`config.mk`:
```
export PLATFORM = ihp-sg13g2
export DESIGN_NAME = pc_redirect_unit
export DESIGN_NICKNAME = d
export VERILOG_FILES = /design/src/rtl/pc_redirect_unit_pkg.sv /design/src/rtl/pc_redirect_unit_branch_cond_eval.sv /design/src/rtl/pc_redirect_unit.sv
export SDC_FILE = /design/constraint.sdc
export NUM_CORES = 1
export LEC_CHECK = 0
export BUFFER_PORTS_ARGS = -buffer_cell sg13g2_buf_4
export CAP_MARGIN = 20
export CELL_PAD_IN_SITES_DETAIL_PLACEMENT = 2
export CELL_PAD_IN_SITES_GLOBAL_PLACEMENT = 2
export CORE_MARGIN = 24
export CORE_UTILIZATION = 36
export CTS_CLUSTER_DIAMETER = 40
export DETAILED_ROUTE_END_ITERATION = 8
export PLACE_DENSITY_LB_ADDON = 0.1
export SETUP_SLACK_MARGIN = 0.02
export SLEW_MARGIN = 20
export SYNTH_ARGS = -nofsm -noshare
export SYNTH_HDL_FRONTEND = slang
export SYNTH_HIERARCHICAL = 1
export SYNTH_SLANG_ARGS = --single-unit
```
`constraint.sdc`:
```
create_clock -name clk -period 6.85 [get_ports clk]
set_input_delay 1.0275 -clock clk [delete_from_list [all_inputs] [get_ports clk]]
set_output_delay 1.0275 -clock clk [all_outputs]
set_load 0.02 [all_outputs]
```
`src/rtl/pc_redirect_unit_pkg.sv`:
```
// Shared definitions for the fetch-PC redirect unit: branch condition codes,
// default geometry and reset PC, and the next-PC source encoding.
package pc_redirect_unit_pkg;

    localparam logic [2:0] FUNCT3_BEQ  = 3'b000;
    localparam logic [2:0] FUNCT3_BNE  = 3'b001;
    localparam logic [2:0] FUNCT3_BLT  = 3'b100;
    localparam logic [2:0] FUNCT3_BGE  = 3'b101;
    localparam logic [2:0] FUNCT3_BLTU = 3'b110;
    localparam logic [2:0] FUNCT3_BGEU = 3'b111;

    localparam int ISSUE_NUM_DEFAULT = 2;
    localparam int FETCH_NUM_DEFAULT = 2;
    localparam int XLEN_DEFAULT      = 64;

    typedef logic [XLEN_DEFAULT-1:0] addr_t;

    localparam addr_t RST_PC_DEFAULT = 64'h0000_0000_8000_0000;

    typedef enum logic [2:0] {
        NONE = 3'd0,
        TRAP = 3'd1,
        ID   = 3'd2,
        HOLD = 3'd3,
        SEQ  = 3'd4
    } redirect_src_e;

    function automatic logic [31:0] sat_inc32(input logic [31:0] v);
        return (v == 32'hFFFF_FFFF) ? v : v + 32'd1;
    endfunction

endpackage

```
`src/rtl/pc_redirect_unit_branch_cond_eval.sv`:
```
// Evaluates one decode slot's conditional-branch outcome from funct3 and the
// two source operands; reserved condition codes resolve as not taken.
module branch_cond_eval
    import pc_redirect_unit_pkg::*;
#(
    parameter int XLEN = XLEN_DEFAULT
) (
    input  logic [2:0]      i_funct3,
    input  logic [XLEN-1:0] i_rs1,
    input  logic [XLEN-1:0] i_rs2,
    output logic            o_taken
);

    logic w_eq;
    logic w_lt;
    logic w_ltu;

    assign w_eq  = (i_rs1 == i_rs2);
    assign w_lt  = ($signed(i_rs1) < $signed(i_rs2));
    assign w_ltu = (i_rs1 < i_rs2);

    // Condition select
    always_comb begin
        case (i_funct3)
            FUNCT3_BEQ:  o_taken = w_eq;
            FUNCT3_BNE:  o_taken = ~w_eq;
            FUNCT3_BLT:  o_taken = w_lt;
            FUNCT3_BGE:  o_taken = ~w_lt;
            FUNCT3_BLTU: o_taken = w_ltu;
            FUNCT3_BGEU: o_taken = ~w_ltu;
            default:     o_taken = 1'b0;
        endcase
    end

endmodule

```
`src/rtl/pc_redirect_unit.sv`:
```
// Fetch PC owner for an N-wide front end: resolves decode-slot control transfers,
// arbitrates the next PC, and marks responses from fetches made stale by a redirect.
module pc_redirect_unit
    import pc_redirect_unit_pkg::*;
#(
    parameter int              ISSUE_NUM       = ISSUE_NUM_DEFAULT,
    parameter int              FETCH_NUM       = FETCH_NUM_DEFAULT,
    parameter int              XLEN            = XLEN_DEFAULT,
    parameter logic [XLEN-1:0] RST_PC          = XLEN'(RST_PC_DEFAULT),
    parameter int              MAX_OUTSTANDING = 2
) (
    input  logic                           clk,
    input  logic                           rst_n,
    input  logic [ISSUE_NUM-1:0]           issue_en,
    input  logic [ISSUE_NUM-1:0]           is_b,
    input  logic [ISSUE_NUM-1:0]           is_j,
    input  logic [ISSUE_NUM-1:0]           is_jr,
    input  logic [ISSUE_NUM*3-1:0]         funct3,
    input  logic [ISSUE_NUM*XLEN-1:0]      slot_pc,
    input  logic [ISSUE_NUM*XLEN-1:0]      rs_data1,
    input  logic [ISSUE_NUM*XLEN-1:0]      rs_data2,
    input  logic [ISSUE_NUM*XLEN-1:0]      imm,
    input  logic                           trap_valid,
    input  logic [XLEN-1:0]                trap_pc,
    input  logic                           fifo_full,
    input  logic                           resp_valid,
    input  logic [$clog2(FETCH_NUM+1)-1:0] resp_cnt,
    input  logic                           imem_ready,
    output logic                           imem_req,
    output logic [XLEN-1:0]                fetch_pc,
    output logic                           resp_drop,
    output logic                           id_is_transfer,
    output logic [ISSUE_NUM-1:0]           kill_mask,
    output logic                           misalign,
    output logic [31:0]                    redirect_cnt
);

    localparam int              OW       = $clog2(MAX_OUTSTANDING + 1);
    localparam logic [XLEN-1:0] PC_STEP  = XLEN'(4 * FETCH_NUM);
    localparam logic [XLEN-1:0] LSB_CLR  = {{(XLEN-1){1'b1}}, 1'b0};

    logic [XLEN-1:0]                r_pc;
    logic [OW-1:0]                  r_outstanding;
    logic [OW-1:0]                  r_drop_cnt;
    logic [31:0]                    r_redirect_cnt;

    logic [ISSUE_NUM-1:0]           w_cond;
    logic [ISSUE_NUM-1:0]           w_cand;
    logic [ISSUE_NUM-1:0]           w_slot_taken;
    logic [ISSUE_NUM-1:0][XLEN-1:0] w_slot_target;
    logic                           w_found;
    logic                           w_taken;
    logic [XLEN-1:0]                w_target;
    logic [ISSUE_NUM-1:0]           w_kill;
    logic                           w_req;
    logic                           w_accept;
    logic                           w_resp_dec;
    logic                           w_drop;
    logic                           w_redirect;
    redirect_src_e                  w_src;
    logic                           w_unused_resp_cnt;

    // resp_cnt is informational: sequential fetch always advances a full FETCH_NUM group
    assign w_unused_resp_cnt = ^resp_cnt;

    for (genvar g = 0; g < ISSUE_NUM; g++) begin : g_slot
        branch_cond_eval #(.XLEN(XLEN)) u_cond (
            .i_funct3 (funct3[g*3 +: 3]),
            .i_rs1    (rs_data1[g*XLEN +: XLEN]),
            .i_rs2    (rs_data2[g*XLEN +: XLEN]),
            .o_taken  (w_cond[g])
        );
        assign w_cand[g]        = issue_en[g] & (is_b[g] | is_j[g] | is_jr[g]);
        assign w_slot_taken[g]  = is_j[g] | is_jr[g] | (is_b[g] & w_cond[g]);
        assign w_slot_target[g] = is_jr[g]
            ? ((rs_data1[g*XLEN +: XLEN] + imm[g*XLEN +: XLEN]) & LSB_CLR)
            : (slot_pc[g*XLEN +: XLEN] + imm[g*XLEN +: XLEN]);
    end

    // Oldest control-transfer slot decides; younger slots are killed only when it is taken
    always_comb begin
        w_found  = 1'b0;
        w_taken  = 1'b0;
        w_target = '0;
        w_kill   = '0;
        for (int i = 0; i < ISSUE_NUM; i++) begin
            if (!w_found && w_cand[i]) begin
                w_found  = 1'b1;
                w_taken  = w_slot_taken[i];
                w_target = w_slot_target[i];
                for (int j = i + 1; j < ISSUE_NUM; j++) begin
                    w_kill[j] = w_slot_taken[i];
                end
            end else begin
                w_found = w_found;
            end
        end
    end

    // No request may issue from a PC that is about to be replaced
    assign w_req      = rst_n & ~fifo_full & (r_outstanding < OW'(MAX_OUTSTANDING))
                        & ~trap_valid & ~w_taken;
    assign w_accept   = w_req & imem_ready;
    assign w_resp_dec = resp_valid & (r_outstanding != '0);
    assign w_drop     = resp_valid & (r_drop_cnt != '0);

    // Next-PC source arbitration; a misaligned taken target holds the PC for trap handling
    always_comb begin
        if (trap_valid) begin
            w_src = TRAP;
        end else if (w_taken) begin
            w_src = w_target[1] ? HOLD : ID;
        end else if (fifo_full) begin
            w_src = HOLD;
        end else if (w_accept) begin
            w_src = SEQ;
        end else begin
            w_src = NONE;
        end
    end

    assign w_redirect = (w_src == TRAP) | (w_src == ID);

    // PC, in-flight tracking and redirect statistics
    always_ff @(posedge clk or negedge rst_n) begin
        if (!rst_n) begin
            r_pc           <= RST_PC;
            r_outstanding  <= '0;
            r_drop_cnt     <= '0;
            r_redirect_cnt <= 32'd0;
        end else begin
            case (w_src)
                TRAP:    r_pc <= trap_pc;
                ID:      r_pc <= w_target;
                SEQ:     r_pc <= r_pc + PC_STEP;
                default: r_pc <= r_pc;
            endcase

            case ({w_accept, w_resp_dec})
                2'b10:   r_outstanding <= r_outstanding + OW'(1);
                2'b01:   r_outstanding <= r_outstanding - OW'(1);
                default: r_outstanding <= r_outstanding;
            endcase

            if (w_redirect) begin
                r_drop_cnt     <= r_outstanding - OW'(w_resp_dec);
                r_redirect_cnt <= sat_inc32(r_redirect_cnt);
            end else if (w_drop) begin
                r_drop_cnt     <= r_drop_cnt - OW'(1);
                r_redirect_cnt <= r_redirect_cnt;
            end else begin
                r_drop_cnt     <= r_drop_cnt;
                r_redirect_cnt <= r_redirect_cnt;
            end
        end
    end

    assign imem_req       = w_req;
    assign fetch_pc       = r_pc;
    assign resp_drop      = w_drop;
    assign id_is_transfer = rst_n & w_taken;
    assign kill_mask      = w_kill & {ISSUE_NUM{rst_n}};
    assign misalign       = rst_n & w_taken & w_target[1];
    assign redirect_cnt   = r_redirect_cnt;

endmodule
```
# After elaboration in Yosys (flattened, before gate mapping)
# Cells that the tools add are included.
[classes]
magnitude_cmp = 5
shift = 0
mul = 0
eq_ne = 18
n_mux = 18
div_mod_pow = 0
n_addsub = 10
n_reduce_logical = 10
n_bitwise = 33
[op_table]
columns = ["operator", "n"]
rows = [
  ["$add A64 B64 Y64", 4],
  ["$lt A64 B64 Y1", 4],
  ["$mux W64", 4],
  ["$pmux W64 S3", 1],
  ["$eq A64 B64 Y1", 2],
  ["$add A64 B4 Y64 const B", 1],
  ["$add A32 B1 Y32 const B", 1],
  ["$eq A32 B32 Y1 const B", 1],
  ["$eq A3 B3 Y1 const B", 9],
  ["$and A1 B1 Y1", 13],
  ["$mux W3", 4],
  ["$pmux W1 S6", 2],
  ["$not A1 Y1", 10],
  ["$eq A3 B1 Y1 const B", 3],
  ["$or A1 B1 Y1", 9],
  ["$reduce_bool A2 Y1", 4],
  ["$logic_not A3 Y1", 2],
  ["$mux W1", 4],
  ["$mux W2", 2],
  ["$pmux W2 S2", 1],
  ["$sub A2 B1 Y2 const B", 2],
  ["$eq A3 B2 Y1 const B", 1],
  ["$reduce_bool A3 Y1", 1],
  ["$add A2 B1 Y2 const B", 1],
  ["other kinds (8)", 8],
]
[totals]
mem_bits_ro = 0
ram_bits = 0
elab_cells = 98
in_bits = 598
n_memories = 0
register_bits = 100
latch_bits = 0
output_inout_bits = 102

# Longest topological paths before layout
# Gate-level depths: netlist of the first run.
[logic_depth]
depth_word = 17
depth_mapped = 26
ltp_nobuf = 22

# Hierarchy
# Netlist of the first run, hierarchy kept.
[by_module_without_submodules]
columns = ["mod", "seq_area_each_um2", "cells_per_inst", "instances", "area_each_um2"]
rows = [
  ["pc_redirect_unit", 4898.9, 4011, 1, 42532.0],
  ["branch_cond_eval", 0.0, 429, 2, 4198.4],
]

# Worst setup path before layout of the first run
# OpenSTA, ideal clock, no wires.
[synth_timing]
path_kind = "input port to flip-flop"
startpoint = "input rs_data2[58]"
endpoint = "register r_pc[18], in the netlist fetch_pc[18]"
setup_ns = 0.138
arrival_ns = 3.800
path_buffers = 4
setup_slack_ns = 2.912
stages = 24
t_required_ns = 6.712
cell_sequence = "xor2_1 > nor4_2 > nand4_1 > buf_4 > or4_1 > or4_1 > a221oi_1 > nor4_1 > a21oi_2 > a221oi_1 > or2_1 > a21oi_1 > and2_1 > buf_1 > and2_1 > buf_1 > and2_1 > and2_1 > buf_1 > nand2_1 > nor3_1 > and2_1 > xnor2_1 > a221oi_1"
[synth_between]
elab_chain_cells = 16
elab_cells_between_ends = 23
cone_classes = "order compare (2); eq/ne (4); mux (8); bitwise (8); reduce/logical (1)"
[synth_rtl]
columns = ["element", "line", "rtl"]
rows = [
  ["from (decl)", "pc_redirect_unit.sv:21", "input logic [ISSUE_NUM*XLEN-1:0] rs_data2,"],
  ["$lt A64 B64 Y1 (tied with other cells)", "pc_redirect_unit_branch_cond_eval.sv:20", "assign w_ltu = (i_rs1 < i_rs2);"],
  ["$not A1 Y1 (on tied branches)", "pc_redirect_unit_branch_cond_eval.sv:30, pc_redirect_unit_branch_cond_eval.sv:26, pc_redirect_unit_branch_cond_eval.sv:28", ""],
  ["$pmux W1 S6 (*)", "pc_redirect_unit_branch_cond_eval.sv:24", "case (i_funct3)"],
  ["net w_cond[0]", "pc_redirect_unit.sv:47", "logic [ISSUE_NUM-1:0] w_cond;"],
  ["$and A1 B1 Y1 (*)", "pc_redirect_unit.sv:74", "assign w_slot_taken[g] = is_j[g] | is_jr[g] | (is_b[g] & w_cond[g]);"],
  ["$or A1 B1 Y1 (*)", "pc_redirect_unit.sv:74", ""],
  ["$mux W1 (*) (2 in series)", "pc_redirect_unit.sv:87", "if (!w_found && w_cand[i]) begin"],
  ["$not A1 Y1 (*)", "pc_redirect_unit.sv:102", "& ~trap_valid & ~w_taken;"],
  ["$and A1 B1 Y1 (*)", "pc_redirect_unit.sv:102", ""],
  ["net imem_req", "pc_redirect_unit.sv:29", "output logic imem_req,"],
  ["$and A1 B1 Y1 (*)", "pc_redirect_unit.sv:103", "assign w_accept = w_req & imem_ready;"],
  ["$mux W3 (*)", "pc_redirect_unit.sv:115", "end else if (w_accept) begin"],
  ["$mux W3 (*)", "pc_redirect_unit.sv:113", "end else if (fifo_full) begin"],
  ["$mux W3 (*)", "pc_redirect_unit.sv:111", "end else if (w_taken) begin"],
  ["$mux W3 (*)", "pc_redirect_unit.sv:109", "if (trap_valid) begin"],
  ["$eq A3 B3 Y1 (tied with other cells)", "pc_redirect_unit.sv:132", "case (w_src)"],
  ["$pmux W64 S3 / $reduce_bool A3 Y1 (equally long branches)", "-", ""],
  ["to (signal assigned)", "pc_redirect_unit.sv:133", "TRAP: r_pc <= trap_pc;"],
  ["to (signal assigned)", "pc_redirect_unit.sv:134", "ID: r_pc <= w_target;"],
  ["to (signal assigned)", "pc_redirect_unit.sv:135", "SEQ: r_pc <= r_pc + PC_STEP;"],
  ["to (decl)", "pc_redirect_unit.sv:42", "logic [XLEN-1:0] r_pc;"],
]
# The timed path passes the listed nets; every way through them passes the cells marked *.
# A chain may end at the register's enable or synchronous reset.

# Final worst setup path of the first run
[layout_timing]
startpoint = "input rs_data1[57]"
endpoint = "register r_pc[54], in the netlist fetch_pc[54]"
[layout_between]
elab_chain_cells = 16
elab_cells_between_ends = 23
cone_classes = "order compare (2); eq/ne (4); mux (8); bitwise (8); reduce/logical (1)"
[layout_rtl]
columns = ["element", "line", "rtl"]
rows = [
  ["from (decl)", "pc_redirect_unit.sv:20", "input logic [ISSUE_NUM*XLEN-1:0] rs_data1,"],
  ["$lt A64 B64 Y1 (tied with other cells)", "pc_redirect_unit_branch_cond_eval.sv:20", ""],
  ["$not A1 Y1 (on tied branches)", "pc_redirect_unit_branch_cond_eval.sv:30, pc_redirect_unit_branch_cond_eval.sv:26, pc_redirect_unit_branch_cond_eval.sv:28", ""],
  ["$pmux W1 S6 (*)", "pc_redirect_unit_branch_cond_eval.sv:24", ""],
  ["net w_cond[0]", "pc_redirect_unit.sv:47", ""],
  ["$and A1 B1 Y1 (*)", "pc_redirect_unit.sv:74", ""],
  ["$or A1 B1 Y1 (*)", "pc_redirect_unit.sv:74", ""],
  ["$mux W1 (*) (2 in series)", "pc_redirect_unit.sv:87", ""],
  ["$not A1 Y1", "pc_redirect_unit.sv:102", ""],
  ["$and A1 B1 Y1", "pc_redirect_unit.sv:102", ""],
  ["$and A1 B1 Y1", "pc_redirect_unit.sv:103", ""],
  ["$mux W3", "pc_redirect_unit.sv:115", ""],
  ["$mux W3", "pc_redirect_unit.sv:113", ""],
  ["$mux W3 (*)", "pc_redirect_unit.sv:111", ""],
  ["$mux W3 (*)", "pc_redirect_unit.sv:109", ""],
  ["$eq A3 B3 Y1 (tied with other cells)", "pc_redirect_unit.sv:132", ""],
  ["$pmux W64 S3 / $reduce_bool A3 Y1 (equally long branches)", "-", ""],
]
# Marked as above.

==> results by group, run 1 <==
Critical path
  • Launch point of the worst path: rs_data1[57]
  • Critical path capture point type: register
  • Kind of critical path: in2reg
  • CP startpoint kind: input pin
  • Worst reg-to-reg path cell count: 16
  • Critical Path Sink: fetch_pc[54]
  • CP max FO: 8
  • Reg2reg end: fetch_pc[61]
  • Worst Path Required: 6.97 ns
  • Worst Path Arrival: just under 6 ns
  • R2R Setup Slk: 3.53 ns
  • Worst r2r src: fetch_pc[3]

Cells and area
  • Antenna Cells: 0
  • Fillers: around 10000
  • Nets: between 5000 and 6000
  • Layout area overhead: 16.4%
  • Share of layout cells above drive strength 1: 0.141
  • Final instance area: just under 0.06 mm2
  • Final Non-Filler Cells: approximately 5300

Timing
  • Post-route clock period utilization: 0.833
  • RSZ-0062 raised after global routing: no
  • Final hold vios: 0
  • Max-fanout violation count: 1
  • # setup viols final: 0
  • Tightest Pin Transition: around 0.62 ns
  • Max transition margin: 0.754
  • Hold_ws: 0.293 ns
  • Setup Skew: 0.0172 ns
  • Worst setup margin: between 1 and 1.5 ns
  • Fmax: approximately 180 MHz
  • Clock period minus final worst setup slack: 5.71 ns
  • Final Slew Violations: 0
  • Setup TNS Final: 0 ns

Place
  • Dpl hpwl: between 150 and 200 mm
  • PortBufs: about 700
  • Placement Setup Slack: around 0.86 ns
  • Placed Area: 0.0584 mm2
  • Final GP Congestion: around 0.60
  • Placed cell count: 5260

Pwr
  • Cell Pwr Density: 56.3 mW/mm2
  • Leak: slightly above 5000 nW
  • VDD IR max: around 6.1 mV

Detailed routing
  • Drt drc: 0
  • Final WL: between 150 and 200 mm
  • Wire per inst: 37.0 um
  • First-pass DRT Iterations: 5
  • Vias: 33900
  • ANT nets after route: 0
  • Initial DRC count: 1818
  • DR vias/cell: 6.40

Logic synthesis
  • Share of the synthesized area in the top cell type: 0.101
  • Commonest cells in the synthesized netlist: o21ai_1, buf_1, nor2_1
  • Syn_area_per_cell: 10.5 um2
  • Count leader, synth: o21ai_1
  • Top FF cell, synth: dfrbpq_1
  • Netlist cell types: 39
  • Syn_nets: around 5500
  • YS warnings: 5
  • Synth Register Bits: 100
  • Cell Area, Synth: 0.0509 mm2
  • Cell count after synthesis: 4869
  • Seq/Total Area, Yosys: 0.0962
  • Synth top area cells: xnor2_1, dfrbpq_1, o21ai_1
  • Area leader, netlist: xnor2_1

Die
  • Chip Width: ~420 um
  • Initial Util: 0.366
  • Taps Inserted: 0
  • Core Rows: 98
  • Total Die Area: 0.180 mm2
  • Io pins: 700
  • Core footprint: 0.139 mm2
  • Chip height: around 420 um

Clock network
  • Clock slew at reported path FFs: approximately 0.03 ns
  • Clock root cell: buf_16
  • CTS Hold Bufs: 0
  • H-tree levels: 4
  • Post-CTS Resized: 0
  • Total CTS buffers: 17
  • CTS sink cnt: 100
  • Worst-Skew Late Latency: between 0.2 and 0.25 ns
  • Bufs on Longest Clock Path: 2
  • # Post-CTS Setup Buffers: 0
  • CTS tree: built

Min path
  • WHS Path Cells: 1
  • Hold Crit Class: reg2reg

Outcome
  • Outcome: finished, violations left
  • Violated checks: fanout limit

GRT
  • Metal3 track demand over resource: 0.222
  • Global-route wire length before repair: 280 mm
  • GRT Overall Usage: 0.136
  • Largest net degree at the start of global routing: 17
  • Vias in the first global route: approximately 36000
  • GRT overflow: 0
  • GR Util Metal2: 0.332
  • GR peak layer: Metal2
  • Initial antenna violation count: 0
  • Grt Metal4 use: 0.00100

Flow run
  • Max-Cap Viols: 0
per-stage QoR:
stage          total power, W   util
6_report              0.00334  0.426
5_1_grt               0.00352  0.426
4_1_cts               0.00333  0.426
3_5_place_dp          0.00274  0.420
3_3_place_gp          0.00269  0.420
2_1_floorplan         0.00203      -
cells in the final DEF, fill, tap and decap left out, types with 12 or more instances in the layout:
cell type	instances
and2_1	136
and3_1	38
nand4_1	84
buf_1	270
nand3b_1	25
a21oi_1	421
a221oi_1	161
nor2_1	457
o21ai_1	500
or2_1	100
or4_1	27
nand2_1	403
inv_1	266
nor4_2	12
a21o_1	90
and4_1	15
xor2_1	261
nor4_1	82
nor2b_1	170
a22oi_1	82
nand3_1	153
nor3_1	141
buf_16	17
nand2b_1	175
xnor2_1	356
dfrbpq_1	100
mux2_1	13
or3_1	14
buf_4	696
power by group:
part | internal, W | total [W] | switching [W]
Sequential | 0.000898 | 0.000975 | 0.0000767
Clock | 0.000364 | 0.000588 | 0.000220
Combinational | 0.000745 | 0.00177 | 0.00103
flip-flops by register name, summed over array words and instances (netlist names):
name	count
fetch_pc	64
r_outstanding	2
r_drop_cnt	2
redirect_cnt	32
layer usage:
| layer | routed length, um | up-vias | part of all wire |
|---|---|---|---|
| Metal1 | - | 17300 | - |
| Metal2 | 103000 | 15900 | 0.53 |
| Metal3 | 88100 | 603 | 0.45 |
| Metal4 | 4460 | 22 | 0.023 |
| Metal5 | 497 | - | 0.0025 |
worst max-delay path: stages:
cell	delay [ns]
buf_4	0.06
buf_1	0.15
nor2b_1	0.12
nor4_2	0.17
nand4_1	0.45
or4_1	0.34
or4_1	0.20
a221oi_1	0.39
nor4_1	0.19
a21oi_2	0.10
nand3_1	0.09
a221oi_1	0.35
or2_1	0.22
a21oi_1	0.14
nor2b_1	0.35
buf_1	0.21
and2_1	0.33
nor2_1	0.26
buf_1	0.27
a221oi_1	0.19
o21ai_1	0.08
a21oi_1	0.08
nor2_1	0.05
cell type report:
type | count | area (um2) | area share
Clock inverter | 12 | 65.3 | 0.00110
Multi-Input combinational cell | 3938 | 40100 | 0.676
Timing Repair Buffer | 967 | 12100 | 0.204
Inverter | 254 | 1380 | 0.0233
Tie cell | 1 | 7.26 | 0.000122
Clock buffer | 17 | 771 | 0.0130
Sequential cell | 100 | 4900 | 0.0826
worst min-delay path by stage:
stage | to | from | slack [ns]
after CTS | redirect_cnt[15] | redirect_cnt[15] | 0.30
after global routing | redirect_cnt[27] | redirect_cnt[27] | 0.32
after floorplan | r_drop_cnt[1] | r_drop_cnt[1] | 0.30
after detailed placement | redirect_cnt[15] | redirect_cnt[15] | 0.29
after global placement | redirect_cnt[4] | redirect_cnt[4] | 0.28
final | redirect_cnt[13] | redirect_cnt[13] | 0.29
cell families after synthesis:
group,Yosys count,synth area share
AND/OR/NAND/NOR,2043,0.353
AO/OA/AOI/OAI,1264,0.253
buffers and inverters,830,0.117
XOR/XNOR,617,0.176
flip-flops,100,0.0962
multiplexers,14,0.00538
other,1,0.000143
Power figures use the tool's default switching activity.
==> inputs of run 2 (changes only) <==
- CORE_UTILIZATION: 36 -> 33
- clock period: 6.85 -> 5.8 ns (I/O delays scaled with it)
==> run 2 against run 1 <==
  * Design area grew 0.18%
  * Non-clock buffer count grew 12
  * Sequential share of layout area is essentially flat
  * Die area grew 8.0%
  * Final cell count grew 0.23%
  * The run still ends with fanout limit unresolved
  * Hold slack gained 0.00094 ns
==> results by group, run 2 (synthesized netlist as in run 1, its figures left out) <==
Outcome
  • Outcome: finished, violations left
  • Violated checks: fanout limit

Critical path
  • Worst Path Arrival: 5.08 ns
  • CP max FO: 8
  • Worst r2r src: fetch_pc[3]
  • Reg2reg end: fetch_pc[63]
  • Kind of critical path: in2reg
  • CP startpoint kind: input pin
  • Worst reg-to-reg path cell count: 16
  • Worst Path Required: approximately 5.9 ns
  • R2R Setup Slk: 2.45 ns
  • Critical path capture point type: register

Place
  • Dpl hpwl: ~180 mm
  • Final GP Congestion: ~0.6
  • PortBufs: roughly 700

Pwr
  • P_sw: roughly 0.0016 W
  • VDD IR max: 1.67 mV
  • Comb pwr share: 0.534
  • Cell Pwr Density: between 60 and 70 mW/mm2
  • Int Power: around 0.0024 W
  • Power share of the clock group: 0.174
  • Switching share of power: 0.396
  • Share of power burned in registers: 0.292
  • Leak: a little under 6000 nW

Timing
  • Final hold vios: 0
  • Setup TNS Final: 0 ns
  • Max transition margin: 0.728
  • Max-fanout violation count: 1
  • RSZ-0062 raised after global routing: no
  • Setup Skew: 0.0198 ns
  • Tightest Pin Transition: between 0.6 and 0.7 ns
  • Final Slew Violations: 0
  • Clock period minus final worst setup slack: 4.98 ns
  • Fmax: about 200 MHz
  • Post-route clock period utilization: 0.858
  • # setup viols final: 0

Cells and area
  • Antenna Cells: 0
  • Nets: ~5900
  • Final Util: 0.388
  • Max reg flops: 64
  • Most frequent cells in the layout: buf_4, o21ai_1, nor2_1
  • Layout area overhead: 16.6%
  • Share of layout cells above drive strength 1: 0.142
  • Commonest non-fill, non-tap cell in the layout: buf_4

Flow run
  • Max-Cap Viols: 0

Min path
  • Hold Crit Class: reg2reg
  • Hold_sp: redirect_cnt[13]
  • WHS Path Cells: 1
  • Hold EP: redirect_cnt[13]

Die
  • Taps Inserted: 0
  • Total Die Area: 0.194 mm2
  • Initial Util: 0.333
  • Chip Width: between 400 and 500 um
  • Core Rows: approximately 100
  • Io pins: 700
  • Core footprint: approximately 0.15 mm2
  • Chip height: between 400 and 500 um

Clock network
  • Total CTS buffers: 17
  • Clock root cell: buf_16
  • CTS sink cnt: 100
  • Bufs on Longest Clock Path: 2
  • H-tree levels: 4
  • # Post-CTS Setup Buffers: 0
  • Clock slew at reported path FFs: approximately 0.030 ns
  • CTS Hold Bufs: 0
  • Worst-Skew Late Latency: 0.24 ns
  • Post-CTS Resized: 0
  • CTS tree: built

Detailed routing
  • Vias: approximately 34000
  • First-pass DRT Iterations: 6
  • Drt drc: 0
  • Final WL: ~200 mm
  • Initial DRC count: ~1800
  • DR vias/cell: 6.37
  • ANT nets after route: 0
  • Wire per inst: around 38 um

GRT
  • GRT Overall Usage: 0.128
  • GRT overflow: 0
  • Vias in the first global route: about 36000
  • Global-route wire length before repair: 284 mm
  • Initial antenna violation count: 0
  • Largest net degree at the start of global routing: 17
run 2: stage by stage:
| step | std cells | hold WS (ns) | instance area (um2) | power [W] | setup WS (ns) |
|---|---|---|---|---|---|
| 5_1_grt | 5301 | 0.307 | 59400 | 0.00417 | 0.390 |
| 3_3_place_gp | 5272 | 0.282 | 58500 | 0.00320 | 0.646 |
| 4_1_cts | 5301 | 0.296 | 59400 | 0.00394 | 0.818 |
| 6_report | 5301 | 0.294 | 59400 | 0.00394 | 0.825 |
| 3_5_place_dp | 5272 | 0.282 | 58500 | 0.00325 | 0.556 |
| 2_1_floorplan | 4869 | 0.295 | 50900 | 0.00240 | 2.02 |
run 2: layout make-up:
cell class	count	area, um2
clock buffer	17	771
clock inverter	12	65.3
fill	11300	93500
inverter	254	1380
multi-input combinational	3938	40100
sequential	100	4900
tie	1	7.26
timing repair buffer	979	12200
run 2: worst max-delay path by stage:
| stage | from | to | slack [ns] | cells after the start |
|---|---|---|---|---|
| after global placement | rs_data2[115] | redirect_cnt[12] | 0.65 | 23 |
| after CTS | rs_data1[92] | fetch_pc[38] | 0.82 | 25 |
| after detailed placement | rs_data1[92] | redirect_cnt[12] | 0.56 | 24 |
| after floorplan | rs_data2[58] | fetch_pc[18] | 2.02 | 24 |
| final | rs_data1[92] | fetch_pc[58] | 0.82 | 25 |
| after global routing | rs_data1[92] | fetch_pc[38] | 0.39 | 25 |
run 2: power groups by stage:
stage / sequential (W) / clock [W] / combinational (W)
3_3_place_gp: 0.00115 / 0 / 0.00205
3_5_place_dp: 0.00115 / 0 / 0.00210
2_1_floorplan: 0.00117 / 0 / 0.00123
5_1_grt: 0.00116 / 0.000712 / 0.00230
4_1_cts: 0.00115 / 0.000688 / 0.00211
6_report: 0.00115 / 0.000686 / 0.00211
run 2: critical path, cell delays in order:
cell      delay, ns
buf_4          0.06
buf_1          0.15
nor2b_1        0.15
nor4_1         0.19
nand4_1        0.23
or4_1          0.30
or4_1          0.21
a221oi_1       0.31
nor4_1         0.16
a21oi_2        0.09
nand3_1        0.09
a221oi_1       0.39
buf_1          0.17
nor2_1         0.04
nor3_1         0.10
a21oi_1        0.11
nor2b_1        0.21
nor2_1         0.19
buf_1          0.25
nand2_1        0.21
buf_2          0.19
buf_2          0.14
nand2_1        0.06
a221oi_1       0.11
a21oi_1        0.10
run 2: per-layer routing:
metal | GRT usage | part of all wire | vias to the layer above | wire, um
Metal4 | 0.00120 | 0.018 | 14 | 3670
Metal3 | 0.210 | 0.45 | 465 | 90100
Metal1 | - | - | 17300 | -
Metal2 | 0.311 | 0.53 | 15900 | 105000
Metal5 | 0 | 0.00070 | - | 140
==> inputs of run 3 (changes only) <==
- BUFFER_PORTS_ARGS: -buffer_cell sg13g2_buf_4 -> -buffer_cell sg13g2_buf_1
- MAX_ROUTING_LAYER: default -> Metal4
==> run 3 against run 2 <==
  * The run still ends with fanout limit unresolved
  * Final cell count grew 0.17%
  * Sequential power is essentially flat
  * Critical path type unchanged
  * Fmax grew 1.2%
  * Via count grew 0.43%
  * Highest routed layer is now Metal4
  * Sequential share of layout area grew 0.75 points
==> results by group, run 3 (synthesized netlist as in run 1, its figures left out) <==
Timing
  • Setup TNS Final: 0 ns
  • Max transition margin: 0.758
  • Worst setup margin: 0.885 ns
  • Final Slew Violations: 0
  • Tightest Pin Transition: between 0.6 and 0.7 ns
  • # setup viols final: 0
  • Final hold vios: 0
  • RSZ-0062 raised after global routing: no
  • Clock period minus final worst setup slack: roughly 5 ns
  • Fmax: ~200 MHz
  • Max-fanout violation count: 1
  • Setup Skew: roughly 0.015 ns
  • Post-route clock period utilization: 0.847

GRT
  • Largest net degree at the start of global routing: 17
  • GRT Overall Usage: 0.176
  • Initial antenna violation count: 10
  • GRT overflow: 0
  • Global-route wire length before repair: approximately 280 mm
  • Vias in the first global route: approximately 36000

Clock network
  • Worst-Skew Late Latency: approximately 0.24 ns
  • CTS tree: built
  • CTS sink cnt: 100
  • Total CTS buffers: 17
  • H-tree levels: 4
  • Bufs on Longest Clock Path: 2
  • # Post-CTS Setup Buffers: 0
  • CTS Hold Bufs: 0
  • Clock slew at reported path FFs: 0.03 ns
  • Post-CTS Resized: 0
  • Clock root cell: buf_16

Critical path
  • Critical path capture point type: register
  • R2R Setup Slk: between 2 and 3 ns
  • Crit path top cell by count: buf_1
  • Slowest Stage Delay on Critical Path: between 0.3 and 0.4 ns
  • Worst reg-to-reg path cell count: 16
  • Worst path depth: 25
  • CP startpoint kind: input pin
  • CP max FO: 8
  • Launch point of the worst path: rs_data2[117]
  • CP top delay family: simple AND/OR/NAND/NOR gates
  • Buf+Inv Stages, Crit Path: 6
  • Kind of critical path: in2reg
  • Reg2reg end: fetch_pc[63]
  • CP max-delay cell: or4_1
  • Worst Path Arrival: 5.00 ns
  • Critical Path Sink: fetch_pc[20]
  • Worst Path Required: around 5.9 ns
  • Worst r2r src: fetch_pc[3]

Detailed routing
  • Drt drc: 0
  • Vias: approximately 34000
  • Final WL: ~200 mm
  • ANT nets after route: 0
  • First-pass DRT Iterations: 5
  • Initial DRC count: 1790
  • DR vias/cell: around 6.4
  • Wire per inst: 37.3 um

Place
  • Final GP Congestion: approximately 0.76
  • Placed Area: 0.0535 mm2
  • Placement Setup Slack: a little over 0.7 ns
  • Dpl hpwl: 177 mm
  • Placed cell count: roughly 5300
  • PortBufs: approximately 700

Die
  • Core Rows: 103
  • Chip Width: 441 um
  • Io pins: 700
  • Initial Util: 0.333
  • Taps Inserted: 0
  • Chip height: approximately 440 um
  • Total Die Area: around 0.2 mm2
  • Core footprint: between 0.15 and 0.2 mm2

Flow run
  • Max-Cap Viols: 0

Cells and area
  • Max reg flops: 64
  • Final instance area: 0.0544 mm2
  • Final Util: 0.356
  • Layout area overhead: 6.86%
  • Most frequent cells in the layout: buf_1, o21ai_1, nor2_1
  • Fillers: between 10000 and 15000
  • Share of layout cells above drive strength 1: 0.0123
  • Final Non-Filler Cells: approximately 5300
  • Commonest non-fill, non-tap cell in the layout: buf_1
  • Nets: 5888

Pwr
  • Leak: about 6100 nW
  • Cell Pwr Density: ~69 mW/mm2
  • VDD IR max: around 2.2 mV

Min path
  • Hold Crit Class: reg2reg

Outcome
  • Violated checks: fanout limit
  • Outcome: finished, violations left
==> run 3: cell types whose count changed in the layout (fill, tap and decap cells not counted), sizes merged <==
cell / change
buf: -1
antennanp: +10
==> run 3: final cells by class <==
cell class,count,area [um2],share of cell area
Multi-Input combinational cell,3938,40100,0.736
Timing Repair Buffer,978,7170,0.132
Sequential cell,100,4900,0.0900
Inverter,254,1380,0.0254
Clock buffer,17,771,0.0142
Clock inverter,12,65.3,0.00120
Antenna cell,10,54.4,0.00100
Tie cell,1,7.26,0.000133
==> run 3: metrics by stage <==
stage	power (W)	hold slack (ns)
after global routing	0.00400	0.307
final	0.00376	0.290
after CTS	0.00376	0.295
after global placement	0.00301	0.279
after detailed placement	0.00305	0.285
after floorplan	0.00240	0.295
==> run 3: metal layers <==
metal   wire length [um]  global-route usage  vias to the layer above
Metal5                 0                   -                        -
Metal1                 -                   -                    17300
Metal4              3200            0.000619                        0
Metal3             90300               0.210                      432
Metal2            105000               0.308                    16100
==> run 3: report_power, final <==
part / internal [W] / switching (W) / total, W
clock: 0.000430 / 0.000273 / 0.000709
sequential: 0.00106 / 0.0000871 / 0.00115
combinational: 0.000688 / 0.00121 / 0.00190
==> run 3: worst min path at each step <==
stage	startpoint	end	depth (start not counted)
after floorplan	r_drop_cnt[1]	r_drop_cnt[1]	2
after global placement	redirect_cnt[4]	redirect_cnt[4]	1
after global routing	redirect_cnt[4]	redirect_cnt[4]	1
final	redirect_cnt[12]	redirect_cnt[12]	1
after CTS	redirect_cnt[12]	redirect_cnt[12]	1
after detailed placement	redirect_cnt[12]	redirect_cnt[12]	1
